**config.mk**
```make
export PLATFORM = asap7
export DESIGN_NAME = datagram_receiver
export DESIGN_NICKNAME = d
export VERILOG_FILES = /design/src/rtl/datagram_receiver.sv
export SDC_FILE = /design/constraint.sdc
export NUM_CORES = 2
export LEC_CHECK = 0
export BUFFER_PORTS_ARGS = -buffer_cell BUFx2_ASAP7_75t_R
export CAP_MARGIN = 20
export CORE_AREA = 1 1 46.3 51
export CORNER = BC
export CTS_CLUSTER_DIAMETER = 8
export DETAILED_ROUTE_END_ITERATION = 16
export DIE_AREA = 0 0 47.3 52
export PLACE_DENSITY = 0.73
export SKIP_LAST_GASP = 1
export SLEW_MARGIN = 30
export SYNTH_ARGS = -nofsm -noshare
export SYNTH_HDL_FRONTEND = slang
export SYNTH_SLANG_ARGS = --single-unit
```
**constraint.sdc**
```tcl
# times in ps, capacitances in fF
create_clock -name clk -period 300 [get_ports clk]
set_input_delay 60 -clock clk [delete_from_list [all_inputs] [get_ports clk]]
set_output_delay 60 -clock clk [all_outputs]
set_load 2 [all_outputs]
```
**src/rtl/datagram_receiver.sv**
```systemverilog
// Quadrant-board link receiver: reassembles nibble-strobed game-state datagrams,
// verifies their checksum and double-buffers them so the display only swaps at vsync.
module datagram_receiver #(
   parameter int MSG_BITS     = 512,
   parameter int STALE_FRAMES = 8
) (
   input  logic                clk,
   input  logic                rst,
   input  logic                link_strobe,
   input  logic                link_sof,
   input  logic [3:0]          link_data,
   input  logic                vsync,
   output logic [MSG_BITS-1:0] datagram,
   output logic                frame_commit,
   output logic                chk_err,
   output logic                stale
);

   localparam int NIBS = MSG_BITS / 4;
   localparam int CW   = $clog2(NIBS + 1);
   localparam int SW   = $clog2(STALE_FRAMES + 1);

   typedef enum logic [1:0] {IDLE, PAYLOAD, CHK_HI, CHK_LO} state_t;

   logic [1:0]          strb_sync, sof_sync, vs_sync;
   logic [3:0]          data_s1, data_s2;
   logic                strb_d, vs_d;
   logic                nib_evt, commit_pt;
   logic [3:0]          nib;

   state_t              state;
   logic [CW-1:0]       nib_cnt;
   logic [7:0]          sum;
   logic [3:0]          chk_hi;
   logic [MSG_BITS-1:0] shadow, hold;
   logic                pending;
   logic [SW-1:0]       stale_cnt;

   always_ff @(posedge clk or negedge rst) begin
      if (!rst) begin
         strb_sync <= '0;
         sof_sync  <= '0;
         vs_sync   <= '0;
         data_s1   <= '0;
         data_s2   <= '0;
         strb_d    <= 1'b0;
         vs_d      <= 1'b0;
      end else begin
         strb_sync <= {strb_sync[0], link_strobe};
         sof_sync  <= {sof_sync[0], link_sof};
         vs_sync   <= {vs_sync[0], vsync};
         data_s1   <= link_data;
         data_s2   <= data_s1;
         strb_d    <= strb_sync[1];
         vs_d      <= vs_sync[1];
      end
   end

   // Data and sof share the strobe's synchroniser depth, so they line up with the event.
   assign nib_evt   = strb_sync[1] ^ strb_d;
   assign commit_pt = vs_d & ~vs_sync[1];
   assign nib       = data_s2;

   always_ff @(posedge clk or negedge rst) begin
      if (!rst) begin
         state        <= IDLE;
         nib_cnt      <= '0;
         sum          <= '0;
         chk_hi       <= '0;
         shadow       <= '0;
         hold         <= '0;
         pending      <= 1'b0;
         datagram     <= '0;
         frame_commit <= 1'b0;
         chk_err      <= 1'b0;
         stale_cnt    <= SW'(STALE_FRAMES);
         stale        <= 1'b1;
      end else begin
         frame_commit <= 1'b0;
         chk_err      <= 1'b0;

         // Commit sees pending from before this cycle; a completion below re-arms it.
         if (commit_pt) begin
            if (pending) begin
               datagram     <= hold;
               pending      <= 1'b0;
               frame_commit <= 1'b1;
               stale_cnt    <= '0;
               stale        <= 1'b0;
            end else if (stale_cnt != SW'(STALE_FRAMES)) begin
               stale_cnt <= stale_cnt + SW'(1);
               stale     <= (stale_cnt + SW'(1) == SW'(STALE_FRAMES));
            end
         end

         if (nib_evt) begin
            if (sof_sync[1]) begin
               shadow[3:0] <= nib;
               nib_cnt     <= CW'(1);
               sum         <= {4'h0, nib};
               state       <= PAYLOAD;
            end else begin
               case (state)
                  PAYLOAD: begin
                     for (int i = 0; i < NIBS; i++)
                        if (nib_cnt == CW'(i)) shadow[i*4 +: 4] <= nib;
                     sum     <= sum + {4'h0, nib};
                     nib_cnt <= nib_cnt + CW'(1);
                     if (nib_cnt == CW'(NIBS - 1)) state <= CHK_HI;
                  end
                  CHK_HI: begin
                     chk_hi <= nib;
                     state  <= CHK_LO;
                  end
                  CHK_LO: begin
                     if ({chk_hi, nib} == sum) begin
                        hold    <= shadow;
                        pending <= 1'b1;
                     end else begin
                        chk_err <= 1'b1;
                     end
                     state <= IDLE;
                  end
                  default: ;
               endcase
            end
         end
      end
   end

endmodule
```
==> reports/metrics.yaml <==
run_status:
  outcome: "completed"
logic_synthesis:
  synth-warning-count: 1
  seq_area_frac_synth_pct: 58.2
  syn_area_per_cell_um2: 0.168
  synth_cell_types: 42
  yosysTopAreaCellShare_pct: 58.2
  syn_inst: 6138
  synthArstFlopShare_pct: 100
  syn_area_mm2: 0.00103
  netlist_top_cells_area: "DFFASRHQNx1 (58%), AOI21x1 (12%), AND4x1 (8.6%)"
  ys_ff_latch: 1582
  synth_ff_type: "DFFASRHQNx1"
  yosysTopAreaCell: "DFFASRHQNx1"
clock_tree:
  cts_root_buffer: "BUFx16f"
  clk_pin_slew_ps: 14
  cts_tree: "built"
  clkSinkCount: 1582
  clock_latency_ps: 86
  clock_path_buffers: 3
  h-tree-depth: 3
  cts_buffers: 102
power:
  p_comb_share_pct: 15.5
  p_sw_mw: 5.44
  p_clk_share_pct: 53.8
  power_leakage_nw: 570
  p_per_area_mw_per_mm2: 13000
  swShare_pct: 34.9
  seq_power_share_pct: 30.6
  vdd_ir_drop_max_v: 0.00825
  p_int_mw: 10.1
global_route:
  grt_pass1_vias: 60500
  grt_overflow_total: 0
  grt_max_degree: 110
  grt_pass1_wl_mm: 36.7
  grt_util_all_layers_pct: 11.8
worst_setup_path:
  worstSetupPathType: "register to register"
  rr_startpoint: "strb_sync[1]$_DFF_PN0_"
  r2r_cells: 6
  cp-endpoint: "hold[422]$_DFFE_PN0P_"
  rrSetupSlack_ps: 8
  critPathLaunch: "strb_sync[1]$_DFF_PN0_"
  r2r_end: "hold[422]$_DFFE_PN0P_"
  cp.required_ps: 368
  path_max_fanout: 41
  worstSetupEndpointType: "register"
  crit_arrival_ps: 360
  cp-start-kind: "register"
final_layout:
  fin_util_pct: 53.2
  drive_above_1_share_pct: 20.5
  n_antenna_cell: 0
  nets: 8045
  syn2layout_area_growth_pct: 16.2
die:
  initial_utilization_pct: 45.8
  core_mm2: 0.00225
  dieArea_mm2: 0.00246
  die_w_um: 47.3
  fp-row-count: 184
  io_pins: 524
  die_y_um: 52
sta:
  setup_viol: 0
  relSlewSlack_pct: 23.4
  rsz0062_at_grt: "false"
  hold_viol: 0
  drv_slew: 0
  tightestPinTransition_ps: 245
  period_minus_slack_ps: 292
  fin_setup_tns_ps: 0
  max_freq_ghz: 3.42
  period_share_pct: 97.3
  clock_skew_ps: 11.4
detailed_routing:
  avgRoutedWirePerCell_um: 2.88
  postRouteAntennaNets: 0
  drt-pass1-iter-count: 6
  post-route-drc-count: 0
  vias: 69600
  viasPerCell: 8.11
  drt_wl_total_mm: 24.7
  drtIter0Drc: 2360
job:
  max_cap_violations: 0
placement:
  gp_congestion: 0.574
  io_buffers: 523
  hpwl_mm: 17.1
worst_hold_path:
  hp-class: "input pin to register"
  hold_start: "link_data[1]"
## synth_stat cells (4+ instances only)
cell type	n
AOI21x1	1029
OR3x2	10
BUFx2	485
AND2x2	13
INVx1	550
AND4x1	870
BUFx4f	8
DFFASRHQNx1	1582
AND3x1	5
NOR2x2	7
BUFx3	84
OAI21x1	7
OR4x1	45
AO21x1	17
OR2x2	10
OA21x2	559
BUFx12f	4
XNOR2x2	5
NAND2x1	526
OR3x1	90
OR5x1	6
AND5x1	131
XNOR2x1	4
NOR2x1	8
OA211x2	6
AOI211x1	5
BUFx6f	47
## area by class of cell
class / instances / area [um^2]
repair buffers: 840 / 72.9
inverters: 550 / 24.1
clock buffers: 120 / 47.4
multi-input cells: 3377 / 355
well taps: 461 / 13.4
flip-flops and latches: 1582 / 600
clock inverters: 72 / 15.0
tie cells: 1582 / 69.2
fillers: 10300 / 1050
## repair_timing
item | in CTS | in global routing
hold endpoints to repair | 50 | 0
gates resized for setup | 0 | 0
hold buffers | 31 | 0
setup buffers | 0 | 0
## power groups by stage
stage,clock network [mW],registers [mW],logic [mW]
final,8.39,4.77,2.42
after global placement,0,4.88,2.33
after CTS,8.42,4.77,2.37
after floorplan,0,4.85,1.90
after global routing,8.65,4.77,2.50
after detailed placement,0,4.88,2.36
## per-stage QoR
stage,setup WS [ps],power (mW),std cells,hold WS (ps),area (um^2)
after floorplan,50.9,6.75,7719,30.8,1100
after global placement,36.3,7.21,8361,31.4,1130
after detailed placement,31.1,7.24,8361,31.7,1130
after CTS,25.7,15.6,8584,2.97,1200
after global routing,11.8,15.9,8584,12.4,1200
final,7.98,15.6,8584,21.1,1200
## critical path: stages (launching register included)
cell	delay [ps]
DFFASRHQNx1	52
XOR2x2	48
AND4x2	39
BUFx6f	20
BUFx6f	29
AND4x1	33
AOI21x1	8
## flip-flops by register name (all words and copies together) (netlist names), 4 cells and up
signal	cells
sum	8
shadow	512
data_s2	4
nib_cnt	8
chk_hi	4
hold	512
datagram	512
stale_cnt	4
data_s1	4
## how the worst min path moves through the flow
stage | end | slack, ps | cells after the start
global route | data_s1[0]$_DFF_PN0_ | 12 | 5
global placement | strb_sync[1]$_DFF_PN0_ | 31 | 1
finish | data_s1[1]$_DFF_PN0_ | 21 | 5
floorplan | data_s2[0]$_DFF_PN0_ | 31 | 1
detailed placement | vs_sync[1]$_DFF_PN0_ | 32 | 1
CTS | data_s1[3]$_DFF_PN0_ | 3 | 5
## cells in the final DEF, fill, tap and decap left out, types with 98 or more instances in the layout
master	instances
DFFASRHQNx1	1582
TIEHIx1	1582
AOI21x1	1029
AND4x1	867
OA21x2	559
BUFx2	557
INVx1	550
NAND2x1	526
BUFx3	169
AND5x1	131
BUFx6f	115
BUFx24	98
## layer usage
layer | routed length [um] | GRT usage [%] | up-vias
M1 | - | - | 23500
M2 | 8200 | 28.1 | 39700
M3 | 12700 | 24.6 | 5746
M4 | 3090 | 2.87 | 590
M5 | 694 | 2.19 | 8
M6 | 5 | 0 | 2
M7 | 1 | 0 | -
## kinds of logic after synthesis
kind of cell | synth area share, %
fa+ha+maj | 0.0453
other cells | 0.00425
flops | 58.2
buf+inv | 7.34
simple gates | 16.5
xor+xnor | 0.192
compound gates | 17.7
Power figures use the tool's default switching activity.
